==> src/rtl/cru_xfer_gen.sv <==
// ============================================================================
// cru_xfer_gen : multi-bit CRU read/write transfer engine with auto-increment
//                address and programmable per-bit wait states.
// Optional macro CRU_ABORT_EN adds abort_i / aborted_o.
// Revision 1.0
// ============================================================================
`default_nettype none

module cru_xfer_gen #(
  parameter int MAX_BITS    = 16,
  parameter int ADDR_W      = 12,
  parameter int WAIT_STATES = 2
) (
  input  logic                            phi2_i,
  input  logic                            reset_i,
  input  logic                            req_i,
  input  logic                            rw_i,
  input  logic [ADDR_W-1:0]               base_addr_i,
  input  logic [$clog2(MAX_BITS+1)-1:0]   count_i,
  input  logic [MAX_BITS-1:0]             wdata_i,
  input  logic                            cruin_i,
`ifdef CRU_ABORT_EN
  input  logic                            abort_i,
  output logic                            aborted_o,
`endif
  output logic [ADDR_W-1:0]               cru_addr_o,
  output logic                            cruout_o,
  output logic                            cruclk_o,
  output logic                            busy_o,
  output logic                            done_o,
  output logic [MAX_BITS-1:0]             rdata_o
);

  localparam int CNT_W = $clog2(MAX_BITS + 1);
  localparam int IDX_W = (MAX_BITS > 1) ? $clog2(MAX_BITS) : 1;

  localparam logic [CNT_W-1:0] MAX_CNT = CNT_W'(MAX_BITS);
  localparam logic [3:0]       WS_LAST = (WAIT_STATES == 0) ? 4'd0 : 4'(WAIT_STATES - 1);

  typedef enum logic [1:0] {
    S_IDLE   = 2'd0,
    S_SETTLE = 2'd1,
    S_STROBE = 2'd2,
    S_DONE   = 2'd3
  } state_e;

  // Every bit starts in SETTLE unless there are no wait states to spend there.
  localparam state_e S_FIRST = (WAIT_STATES == 0) ? S_STROBE : S_SETTLE;

  state_e              state_q, state_d;
  logic                rw_q, rw_d;
  logic [MAX_BITS-1:0] wdata_q, wdata_d;
  logic [ADDR_W-1:0]   addr_q, addr_d;
  logic [IDX_W-1:0]    bit_q, bit_d;
  logic [IDX_W-1:0]    last_q, last_d;
  logic [3:0]          wait_q, wait_d;
  logic [MAX_BITS-1:0] rdata_q, rdata_d;
`ifdef CRU_ABORT_EN
  logic                aborted_q, aborted_d;
`endif

  logic [CNT_W-1:0]    eff_cnt;
  logic                active;

  assign eff_cnt = ((count_i == '0) || (count_i > MAX_CNT)) ? MAX_CNT : count_i;
  assign active  = (state_q == S_SETTLE) || (state_q == S_STROBE);

  always_ff @(posedge phi2_i) begin
    if (reset_i) begin
      state_q   <= S_IDLE;
      rw_q      <= 1'b0;
      wdata_q   <= '0;
      addr_q    <= '0;
      bit_q     <= '0;
      last_q    <= '0;
      wait_q    <= '0;
      rdata_q   <= '0;
`ifdef CRU_ABORT_EN
      aborted_q <= 1'b0;
`endif
    end else begin
      state_q   <= state_d;
      rw_q      <= rw_d;
      wdata_q   <= wdata_d;
      addr_q    <= addr_d;
      bit_q     <= bit_d;
      last_q    <= last_d;
      wait_q    <= wait_d;
      rdata_q   <= rdata_d;
`ifdef CRU_ABORT_EN
      aborted_q <= aborted_d;
`endif
    end
  end

  always_comb begin
    state_d   = state_q;
    rw_d      = rw_q;
    wdata_d   = wdata_q;
    addr_d    = addr_q;
    bit_d     = bit_q;
    last_d    = last_q;
    wait_d    = wait_q;
    rdata_d   = rdata_q;
`ifdef CRU_ABORT_EN
    aborted_d = 1'b0;
`endif

    unique case (state_q)
      S_IDLE: begin
        if (req_i) begin
          rw_d    = rw_i;
          wdata_d = wdata_i;
          addr_d  = base_addr_i;
          bit_d   = '0;
          last_d  = IDX_W'(eff_cnt - 1'b1);
          wait_d  = '0;
          if (rw_i) rdata_d = '0;
          state_d = S_FIRST;
        end
      end

      S_SETTLE: begin
        if (wait_q == WS_LAST) begin
          wait_d  = '0;
          state_d = S_STROBE;
        end else begin
          wait_d  = wait_q + 4'd1;
        end
      end

      S_STROBE: begin
        if (rw_q) rdata_d[bit_q] = cruin_i;
        if (bit_q == last_q) begin
          state_d = S_DONE;
        end else begin
          bit_d   = bit_q + 1'b1;
          addr_d  = addr_q + 1'b1;
          state_d = S_FIRST;
        end
      end

      S_DONE: state_d = S_IDLE;

      default: state_d = S_IDLE;
    endcase

`ifdef CRU_ABORT_EN
    // Abort wins over the strobe: the in-flight bit is neither sampled nor advanced.
    if (abort_i && active) begin
      state_d   = S_IDLE;
      addr_d    = addr_q;
      bit_d     = bit_q;
      wait_d    = '0;
      rdata_d   = rdata_q;
      aborted_d = 1'b1;
    end
`endif
  end

  assign cru_addr_o = addr_q;
  assign cruout_o   = active && !rw_q && wdata_q[bit_q];
  assign cruclk_o   = (state_q == S_STROBE) && !rw_q;
  assign busy_o     = active;
  assign done_o     = (state_q == S_DONE);
  assign rdata_o    = rdata_q;
`ifdef CRU_ABORT_EN
  assign aborted_o  = aborted_q;
`endif

endmodule

`default_nettype wire

==> config.mk <==
export PLATFORM = ihp-sg13g2
export DESIGN_NAME = cru_xfer_gen
export DESIGN_NICKNAME = d
export VERILOG_FILES = /design/src/rtl/cru_xfer_gen.sv
export SDC_FILE = /design/constraint.sdc
export NUM_CORES = 1
export LEC_CHECK = 0
export CORE_MARGIN = 22
export CORE_UTILIZATION = 40
export CTS_CLUSTER_DIAMETER = 40
export CTS_CLUSTER_SIZE = 7
export DETAILED_ROUTE_END_ITERATION = 10
export DONT_BUFFER_PORTS = 1
export SETUP_SLACK_MARGIN = 0.02
export SLEW_MARGIN = 20
export SYNTH_ARGS = -nofsm -noshare
export SYNTH_HDL_FRONTEND = slang
export SYNTH_SLANG_ARGS = --single-unit
==> constraint.sdc <==
create_clock -name phi2_i -period 1.2 [get_ports phi2_i]
set_input_delay 0.24 -clock phi2_i [delete_from_list [all_inputs] [get_ports phi2_i]]
set_output_delay 0.24 -clock phi2_i [all_outputs]
set_load 0.05 [all_outputs]
Yosys cells after proc, flatten, opt, wreduce, memory -nomap -nowiden
Index checks and enable logic that the tools add are counted.
- $add $sub $neg: 4
- order comparisons: 3
- equal/unequal tests: 10
- multiplexer cells: 22
- reductions and logical operators: 16
- operators by type and width (operator ; count):
    16-bit two-way mux ; 3
    16-bit case mux with 2 select lines ; 1
    12-bit two-way mux ; 2
    12-bit case mux with 2 select lines ; 1
    16-bit bitwise mux ; 1
    4-bit two-way mux ; 4
    4-bit case mux with 2 select lines ; 2
    12-bit by 1-bit adder with 12-bit output (second input constant) ; 1
    4-bit by 1-bit adder with 4-bit output (second input constant) ; 2
    2-bit inequality test (second input constant) ; 4
    2-bit case mux with 4 select lines ; 1
    2-bit two-way mux ; 3
    2-bit AND reduction ; 3
    5-bit greater-than comparator (second input constant) ; 1
    5-bit logical NOT ; 1
    4-bit by 5-bit less-than comparator with 1-bit output (second input constant) ; 1
    1-bit binary-select mux with 4-bit select ; 1
    1-bit demux with 4-bit select ; 1
    2-bit == test (second input constant) ; 2
    4-bit by 1-bit == test with 1-bit output (second input constant) ; 1
    4-bit == test ; 1
    4-bit by 1-bit >= comparator with 1-bit output (second input constant) ; 1
    1-bit logical AND ; 4
    4-bit AND reduction ; 1
    other kinds (9) ; 12
- flip-flop bits (word level): 59
- bits of input ports: 38
- output and inout bits: 32
- logic and storage cells: 63

Logic depth before layout (Yosys ltp)
Gate-level depths: netlist of run 1.
- word-level depth: 7
- depth in mapped cells: 8
- mapped depth without buffers: 5

Worst setup path before layout of run 1
Ideal clock, no wire load.
- kind: reg2reg
- start: reg addr_q[0], in the netlist cru_addr_o[0]
- end: reg addr_q[11], in the netlist cru_addr_o[11]
- setup time: 0.126 ns
- arrival: 1.081 ns
- required time: 1.074 ns
- slack: -0.007 ns
- stages on the path, launching flop included: 6
- buffers on the path: 0
- clock period less this slack: 1.207 ns
- cell sequence: dfrbpq_1 -> nand3_1 -> or3_1 -> nor4_1 -> o21ai_1 -> a21oi_1
- word-level cells in the longest chain between the ends: 3
- RTL lines (what ; RTL line ; source):
    from (decl) ; 53 ; logic [ADDR_W-1:0] addr_q, addr_d;
    from (signal assigned) ; 85 ; addr_q <= addr_d;
    12-bit by 1-bit adder with 12-bit output ; 138 ; addr_d = addr_q + 1'b1;
    12-bit two-way mux ; 134 ; if (bit_q == last_q) begin
    12-bit case mux with 2 select lines ; 109 ; unique case (state_q)
Every way passes these cells. The select of a mux whose other input is x is not followed.
A chain may end at the register's enable or synchronous reset.

Final worst setup path of run 1
- start: reg bit_q[0]
- end: out cruout_o
- word-level cells in the longest chain between the ends: 3
- RTL lines (what ; RTL line ; source):
    from (decl) ; 54 ; logic [IDX_W-1:0] bit_q, bit_d;
    from (signal assigned) ; 86 ; bit_q <= bit_d;
    1-bit binary-select mux with 4-bit select ; 162 ; assign cruout_o = active && !rw_q && wdata_q[bit_q];
    1-bit two-way mux (not written as such) ; 162 ;
    1-bit logical AND ; 162 ;
    to (decl) ; 27 ; output logic cruout_o,
Every way passes these cells. The select of a mux whose other input is x is not followed.

==> run metrics, run 1 <==
Post-Place Cells 473; worst skew pair latency 330 ps; Setup crit end kind primary output; TritonCTS clock tree done; Clock Path Buffers 2; ANT nets after route 0; reg2reg setup slack -50 ps; final setup fails 13; CP Launch Type flop; top post-synthesis cells by area dfrbpq_1, a21oi_1, nand2_1; Die Wd 167 um; crit path launch bit_q[0]; DRC Markers 0; status finished with violations; first-pass GRT wire length 19,900 um; final hold violations 0; sequential area share after synthesis 47.4%; Commonest cells post-synth a21oi_1, dfrbpq_1, nand2_1; clk slew on worst S/H paths 40 ps; worst slew pin tran 323 ps; CTS root buf buf_4; final WL 13,500 um; IO Pins 70; Fin Clk Skew 8.37 ps; min Tclk post-route 1470 ps; Critical Path RT 960 ps; switching pwr 0.00108 W; cells after synthesis 390; count leader, synth a21oi_1; Clk network pwr share 32.7%; Port Buffer Count 0; H-tree depth 4; Final Util 52.3%; area of the multi-input gates 0.00284 mm^2; Internal 0.00421 W; period utilisation layout 123%; FP Rows 32; initial antenna violation count 0; largest area contributor in the netlist dfrbpq_1; Power per Cell Area 679 mW/mm^2; Pre-antenna DRT Iters 4; fmax 680 MHz; Iteration-0 DRC Markers 163; Leak 480 nW; clock sink count 59; Hold Crit Class input pin to flop; Seq pwr share 54.3%; via-per-instance ratio 5.63; Area Growth Syn to Fin 27.6%; crit path to cruout_o; fraction of layout cells with a size suffix above 1 11.8%; tap cells 0; Final Non-Filler Cells 549; CP Class flop to primary output; violated checks max-fanout violations, negative setup slack; Cell variety after synth 36; max-cap viol count 0; Core Area 0.0149 mm^2; max-fanout violation count 1; routability cong. 0.525; Comb power frac 13.1%; Critical Path AT 1230 ps; Vias 3,092; Num CTS Buffers 17; area of the mapped netlist 0.00609 mm^2; Worst Reg-to-Reg Cells 10; n_diodes 0; area share of the largest cell type after synthesis 47.4%; RSZ-0062 raised after global routing yes; Yosys reg bits 59; setup ws final -271 ps; gr usage total 6.35%; Final HPWL DP 9450 um; mean routed wirelength per cell 24.6 um; Slew Limit Headroom 87.1%; r2r endpoint cru_addr_o[4]; setup TNS -592 ps; starting density of the core 41.0%; largest net degree at the start of global routing 45; dominant synthesized flop cell dfrbpq_1; gr ovfl total 0; die area 0.0280 mm^2; Chip Height 167 um; Critical Path Fanout Max 6; vias in the first global route 3,015; Synth Warn # 1; Mean Syn Cell Area 15.6 um^2; RR Startpoint state_q[1]; VDD IR-drop max 0.0152 V; # nets final 574; FILL cells 878; storage element area 0.00290 mm^2; Fin Hold WS 15.2 ps; Pins Over Slew Limit 0; Sw Share 20.4%
[worst min-delay path by stage]
| stage | from | to | slack [ps] | depth (start not counted) |
|---|---|---|---|---|
| 2_1_floorplan | wdata_q[13] | wdata_q[13] | 280 | 2 |
| 3_3_place_gp | wdata_q[11] | wdata_q[11] | 290 | 2 |
| 3_5_place_dp | wdata_q[7] | wdata_q[7] | 290 | 2 |
| 4_1_cts | wdata_i[9] | wdata_q[9] | 1 | 2 |
| 5_1_grt | wdata_i[8] | wdata_q[8] | 7 | 2 |
| 6_report | wdata_i[9] | wdata_q[9] | 20 | 2 |
[cell usage in the layout, fill, tap and decap left out]
| cell | synthesis | layout |
|---|---|---|
| nor2b_2 | 2 | 2 |
| or3_1 | 3 | 3 |
| xor2_1 | 4 | 4 |
| dfrbpq_1 | 59 | 52 |
| a22oi_1 | 8 | 8 |
| mux4_1 | 5 | 5 |
| buf_4 | 3 | 4 |
| nand3b_1 | 1 | 1 |
| nor2b_1 | 7 | 7 |
| a21oi_2 | 1 | 2 |
| and3_1 | 2 | 2 |
| nand3_1 | 7 | 7 |
| dlygate4sd3_1 | 0 | 13 |
| xnor2_1 | 2 | 2 |
| nor3_1 | 16 | 14 |
| nor3_2 | 3 | 5 |
| nor2_1 | 24 | 21 |
| nand4_1 | 3 | 3 |
| inv_1 | 9 | 14 |
| a21o_1 | 4 | 4 |
| nand2b_1 | 10 | 10 |
| buf_2 | 7 | 6 |
| a21oi_1 | 75 | 74 |
| buf_1 | 14 | 74 |
| and2_2 | 0 | 2 |
| inv_2 | 1 | 1 |
| a21o_2 | 1 | 1 |
| tiehi | 1 | 59 |
| nor2_2 | 1 | 4 |
| dfrbpq_2 | 0 | 7 |
| a221oi_1 | 2 | 2 |
| or2_1 | 3 | 3 |
| nor4_2 | 1 | 2 |
| o21ai_1 | 38 | 38 |
| nand2_2 | 0 | 1 |
| and2_1 | 8 | 6 |
| buf_8 | 4 | 28 |
| nand2_1 | 59 | 58 |
[per-layer routing]
| metal | GRT usage, % | up-vias | wire, um |
|---|---|---|---|
| Metal1 | - | 1651 | - |
| Metal2 | 16.1 | 1376 | 7360 |
| Metal3 | 9.96 | 63 | 5750 |
| Metal4 | 0 | 2 | 377 |
| Metal5 | 0 | - | 3 |
[repair_timing]
item,4_1_cts,5_1_grt
hold buffers,2,11
gates resized for setup,8,12
endpoints found under the hold margin,44,11
pin swaps,0,2
setup buffers,2,22
setup endpoints to repair,13,32
[state kept, by name, summed over array words and instances (netlist names)]
name and count:
rdata_o 16, wdata_q 16, cru_addr_o 12, bit_q 4
last_q 4, wait_q 4, state_q 2, rw_q 1
[layout make-up]
cell class,count,area share (%)
tie cells,59,5.51
inverters,10,0.723
multi-input cells,291,36.5
clock buffers,27,5.97
clock inverters,5,0.350
flip-flops and latches,59,37.3
repair buffers,98,13.6
[stage by stage]
| step | power (W) | area, um^2 | setup slack, ps |
|---|---|---|---|
| after floorplan | 0.00332 | 6520 | 25.5 |
| after global placement | 0.00345 | 6750 | -15.8 |
| after detailed placement | 0.00346 | 6750 | -49.1 |
| after CTS | 0.00523 | 7300 | -305 |
| after global routing | 0.00551 | 7780 | -350 |
| final | 0.00528 | 7780 | -271 |
[power groups by stage]
| stage | Sequential, W | Combinational [W] | Clock, W |
|---|---|---|---|
| after floorplan | 0.00294 | 0.000381 | 0 |
| after global placement | 0.00289 | 0.000556 | 0 |
| after detailed placement | 0.00289 | 0.000568 | 0 |
| after CTS | 0.00287 | 0.000602 | 0.00176 |
| after global routing | 0.00287 | 0.000755 | 0.00188 |
| final | 0.00287 | 0.000690 | 0.00173 |
[cell families after synthesis]
group	count (synthesis)	share of synthesized area, %
AOI/OAI and AO/OA	129	20.0
and+or+nand+nor	151	21.2
DFF	59	47.4
xor gates and xnor gates	6	1.43
other	1	0.119
buffers and inverters	39	6.64
muxes	5	3.13
[worst max-delay path, stage by stage, from the launching register on]
cell and delay [ps]:
dfrbpq_2 260, mux4_1 260, mux4_1 190, and2_2 100, buf_8 90
No activity file was read; power rests on OpenSTA's default activity.
==> run 2: changes to the inputs <==
--- a/config.mk
+++ b/config.mk
@@ -5,6 +5,7 @@
 export SDC_FILE = /design/constraint.sdc
 export NUM_CORES = 1
 export LEC_CHECK = 0
+export ABC_AREA = 1
 export CORE_MARGIN = 22
 export CORE_UTILIZATION = 40
 export CTS_CLUSTER_DIAMETER = 40
==> run 2 against run 1 <==
Worst setup slack better by 19 ps. Area after synthesis shrank 4.2%. Synthesized cell count is 4.1% higher. Fmax rose by 1.3%. Flip-flop and latch count did not move. Non-clock buffer count is 7 higher. Highest routed layer is now Metal4. Register-to-register slack worse by 60 ps. First-iteration DRC count down 11%. Count of clock-buffer cells in the layout unchanged. The run still ends with max-fanout violations, negative setup slack unresolved. Clock power about the same. Hold slack better by 9.2 ps. Cell count rose by 6.0%.
==> run metrics, run 2 <==
pre-CTS setup slack -15.6 ps; status finished with violations; area post-placement 0.00664 mm^2; min Tclk post-route 1450 ps; count leader, synth o21ai_1; violated checks max-fanout violations, negative setup slack; CP dominant cell by count nor2_2; Critical Path Fanout Max 5; starting density of the core 41.4%; sequential area share after synthesis 49.5%; Worst path slowest cell dfrbpq_2; CTS root buf buf_4; max-fanout violation count 1; tap cells 0; final setup fails 28; worst skew pair latency 330 ps; Setup crit end kind primary output; area share of the largest cell type after synthesis 49.5%; cells after synthesis 406; H-tree depth 4; Worst Path Buf+Inv 1; area of the mapped netlist 0.00584 mm^2; Synth Warn # 1; GR Util Metal3 9.89%; Design Area, Final 0.00805 mm^2; Metal4 Use GR 0.256%; Top Family by Delay on Critical Path simple AND/OR/NAND/NOR gates; Vias 3,148; CP Class flop to primary output; Post-Place Cells 514; critical-path cell list nor2_2 -> nand2_1 -> o21ai_1 -> a221oi_1 -> nor2_1 -> nor4_2 -> nor2_2 -> buf_8; mean routed wirelength per cell 23.0 um; Yosys reg bits 59; dominant synthesized flop cell dfrbpq_1; Critical Path Max Stage Delay 230 ps; clock sink count 59; largest area contributor in the netlist dfrbpq_1; Clock Path Buffers 2; storage element area 0.00290 mm^2; TritonCTS clock tree done; layer carrying the most global-route usage Metal2; RSZ-0062 raised after global routing yes; Fin Clk Skew 5.86 ps; Final Non-Filler Cells 582; final WL 13,400 um; Iteration-0 DRC Markers 145; commonest cells after routing, fill and taps aside buf_1, o21ai_1, tiehi, dfrbpq_1, inv_1; Pre-antenna DRT Iters 4; fraction of layout cells with a size suffix above 1 21.1%; # nets final 607; Die Wd 165 um; initial antenna violation count 0; gr usage total 6.57%; area of the multi-input gates 0.00268 mm^2; worst slew pin tran 265 ps; Final Power 0.00585 W; Leak 428 nW; clk slew on worst S/H paths 30 ps; FP Rows 31; FILL cells 786; Power per Cell Area 726 mW/mm^2; final hold violations 0; Worst Reg-to-Reg Cells 12; Port Buffer Count 0; vias in the first global route 3,116; gr ovfl total 0; CP Launch Type flop; DRC Markers 0; Slew Limit Headroom 89.5%; Cell variety after synth 28; via-per-instance ratio 5.41; die area 0.0272 mm^2; Metal2 Use GR 17.0%; Hold Path Cell Cnt 2; routability cong. 0.513; Critical Path Stages 8; Mean Syn Cell Area 14.4 um^2; commonest non-fill, non-tap cell in the layout buf_1; Pins Over Slew Limit 0; setup ws final -253 ps; IO Pins 70; n_diodes 0; first-pass GRT wire length 19,700 um; largest net degree at the start of global routing 28; Chip Height 165 um; Area Growth Syn to Fin 37.8%; Critical Path AT 1210 ps; top post-synthesis cells by area dfrbpq_1, o21ai_1, a21oi_1; fmax 688 MHz; Final HPWL DP 9540 um; ANT nets after route 0; period utilisation layout 121%; VDD IR-drop max 0.0137 V; Hold Crit Class input pin to flop; Core Area 0.0141 mm^2; max-cap viol count 0; Fin Hold WS 24.3 ps; Num CTS Buffers 17; Commonest cells post-synth o21ai_1, dfrbpq_1, a21oi_1; Critical Path RT 960 ps
run 2: cell count changes after synthesis, sizes merged, moves of 5 or more:
cell,before,now
a21oi,76,56
nor2,25,56
o21ai,38,60
inv,10,48
mux4,5,0
buf,29,19
and2,8,0
nor3,19,10
a22oi,8,0
nor2b,9,4
a221oi,2,8
nand2b,10,5
run 2: what timing repair did:
| action | 4_1_cts | 5_1_grt |
|---|---|---|
| hold buffers | 2 | 0 |
| gates resized for setup | 47 | 59 |
| setup endpoints to repair | 13 | 43 |
| setup buffers | 14 | 18 |
| endpoints found under the hold margin | 27 | 0 |
| pin swaps | 24 | 27 |
run 2: final timing paths:
path               from     endpoint  slack (ps)
max reg2reg  state_q[0]  rdata_o[12]        -110
max            bit_q[1]     cruout_o        -250
min             reset_i    wait_q[1]          20
min reg2reg  wdata_q[9]   wdata_q[9]         290
run 2: logic make-up after synthesis:
group | Yosys count | synth area share (%)
buffers and inverters | 67 | 7.64
AND/OR/NAND/NOR | 149 | 21.3
flip-flops | 59 | 49.5
AO/OA/AOI/OAI | 125 | 20.2
other | 1 | 0.124
XOR/XNOR | 5 | 1.24
run 2: routing by layer:
layer	routed length, um	vias up
Metal5	0	-
Metal4	408	0
Metal3	5530	67
Metal2	7440	1408
Metal1	-	1673
run 2: worst register-to-register path: cells and delay by family, from the launching register on:
family	cells	stage delay (ps)
buffers and inverters	6	510
AND/OR/NAND/NOR	4	320
flip-flops	1	190
AO/OA/AOI/OAI	2	160
run 2: area by class of cell:
class / count / area share (%)
Sequential cell: 59 / 36.1
Tie cell: 59 / 5.32
Multi-Input combinational cell: 279 / 33.3
Timing Repair Buffer: 105 / 15.6
Clock inverter: 5 / 0.338
Clock buffer: 27 / 5.77
Inverter: 48 / 3.56
run 2: power by group:
part | switching [W] | total [W] | internal, W
sequential | 0.0000790 | 0.00297 | 0.00289
clock | 0.000616 | 0.00173 | 0.00111
combinational | 0.000650 | 0.00115 | 0.000500
run 2: stage by stage:
stage	setup TNS (ps)	utilization, %
after CTS	-655	53.3
after detailed placement	-15.6	47.1
after global routing	-4790	57.0
after global placement	0	47.1
final	-1750	57.0
after floorplan	-143	-
==> run 3: changes to the inputs <==
--- a/config.mk
+++ b/config.mk
@@ -8,6 +8,7 @@
 export ABC_AREA = 1
 export CORE_MARGIN = 22
 export CORE_UTILIZATION = 40
+export CTS_BUF_LIST = sg13g2_buf_2 sg13g2_buf_4 sg13g2_buf_8
 export CTS_CLUSTER_DIAMETER = 40
 export CTS_CLUSTER_SIZE = 7
 export DETAILED_ROUTE_END_ITERATION = 10
==> run 3 against run 2 <==
The flow still finishes with violations (max-fanout violations, negative setup slack). Sequential power about the same. Clock power up 3%. Register-to-register slack about the same. Routed wire length down 1.9%. Utilization down 2.1 points. Global-route usage down 0.12 points. Critical endpoint unchanged. Largest cell class unchanged.
==> run metrics, run 3 (synthesized netlist as in run 2, its figures left out) <==
status finished with violations; violated checks max-fanout violations, negative setup slack; Fin Clk Skew 3.64 ps; WL Metal2 7030 um; CTS root buf buf_4; Seq pwr share 51.6%; setup ws final -239 ps; Pins Over Slew Limit 0; Top Layer Used Metal5; fraction of layout cells with a size suffix above 1 21.2%; Slew Limit Headroom 89.6%; fmax 695 MHz; Setup crit end kind primary output; DRC Markers 0; Hold Crit Class input pin to flop; Worst path slowest cell dfrbpq_2; CP Launch Type flop; FP Rows 31; Area Growth Syn to Fin 32.7%; VDD IR-drop max 0.00881 V; Comb power frac 17.3%; Die Wd 165 um; WL Metal3 5420 um; Final HPWL DP 9540 um; initial antenna violation count 0; tap cells 0; mean routed wirelength per cell 23.0 um; IO Pins 70; # nets final 596; Pre-antenna DRT Iters 4; Num CTS Buffers 17; clock sink count 59; ANT nets after route 0; worst slew pin tran 261 ps; max-cap viol count 0; largest net degree at the start of global routing 28; vias in the first global route 3,094; final WL 13,100 um; die area 0.0272 mm^2; Critical Path AT 1200 ps; starting density of the core 41.4%; Worst Path Buf+Inv 1; Core Area 0.0141 mm^2; n_diodes 0; RSZ-0062 raised after global routing yes; Critical Path Max Stage Delay 220 ps; Leak 437 nW; Top Family by Delay on Critical Path simple AND/OR/NAND/NOR gates; commonest non-fill, non-tap cell in the layout buf_1; max-fanout violation count 1; via-per-instance ratio 5.47; Critical Path RT 960 ps; gr ovfl total 0; routability cong. 0.513; Clk network pwr share 31.1%; CP Class flop to primary output; min Tclk post-route 1440 ps; Port Buffer Count 0; H-tree depth 4; final setup fails 26; switching pwr 0.00131 W; worst skew pair latency 330 ps; Internal 0.00445 W; CP dominant cell by count nor2_2; critical-path cell list nor2_2 -> nand2_1 -> o21ai_1 -> a221oi_1 -> nor2_1 -> nor4_2 -> nor2_2 -> buf_8; clk slew on worst S/H paths 30 ps; Sw Share 22.8%; gr usage total 6.45%; final hold violations 0; Chip Height 165 um; Power per Cell Area 743 mW/mm^2; Iteration-0 DRC Markers 144; setup TNS -1530 ps; Final Non-Filler Cells 571; Metal4 wire length 640 um; TritonCTS clock tree done; Critical Path Fanout Max 5; period utilisation layout 120%; first-pass GRT wire length 19,400 um; Clock Path Buffers 2; commonest cells after routing, fill and taps aside buf_1, o21ai_1, tiehi, dfrbpq_1, inv_1; Vias 3,123; Post-Place Cells 514
## run 3: cell count changes in the layout (fill, tap and decap cells not counted), sizes merged
cell / delta
buf: -11
## run 3: worst paths after layout
| check | start | endpoint | slack, ps | cells after the start |
|---|---|---|---|---|
| hold reg to reg | wdata_q[7] | wdata_q[7] | 290 | 2 |
| hold / removal | reset_i | wait_q[1] | 30 | 2 |
| setup reg to reg | bit_q[1] | cru_addr_o[1] | -100 | 12 |
| setup / recovery | bit_q[1] | cruout_o | -240 | 8 |
## run 3: power by group through the flow
stage	logic, W	clock network, W	registers, W
floorplan	0.000481	0	0.00308
global placement	0.000785	0	0.00298
detailed placement	0.000797	0	0.00299
CTS	0.000892	0.00183	0.00297
global route	0.00110	0.00192	0.00298
finish	0.000999	0.00179	0.00297
## run 3: worst reg2reg max path, stage by stage (launching register included)
cell and delay (ps):
dfrbpq_2 210, buf_1 100, buf_8 80, buf_8 70, xor2_1 100, nor4_2 160
nor2_2 70, buf_8 90, buf_8 80, o21ai_1 40, inv_1 80, nor2_2 60
nor3_2 40
## run 3: metal layers
metal,vias up,track usage (%)
Metal1,1656,-
Metal2,1376,16.4
Metal3,87,9.87
Metal4,4,0.359
Metal5,-,0
## run 3: area by class of cell
cell class,instances,area (um^2)
clock buffer,27,483
clock inverter,5,27.2
fill,827,6370
inverter,48,283
multi-input combinational,279,2660
sequential,59,2900
tie,59,428
timing repair buffer,94,963
## run 3: timing repair
action                                  CTS  global route
pin swaps                                14            14
setup buffers                            10            11
endpoints found under the setup margin   13            35
hold buffers                              2             0
endpoints found under the hold margin    27             0
resized for setup                        35            41
## run 3: metrics by stage
step	setup WS, ps	hold WS (ps)	cell area [um^2]	util [%]	total power (W)
after floorplan	-13.7	263	6300	-	0.00356
after global placement	24.6	280	6640	47.1	0.00377
after detailed placement	-15.6	282	6640	47.1	0.00378
after CTS	-246	13.0	7400	52.4	0.00569
after global routing	-349	17.1	7750	54.9	0.00600
final	-239	26.7	7750	54.9	0.00576
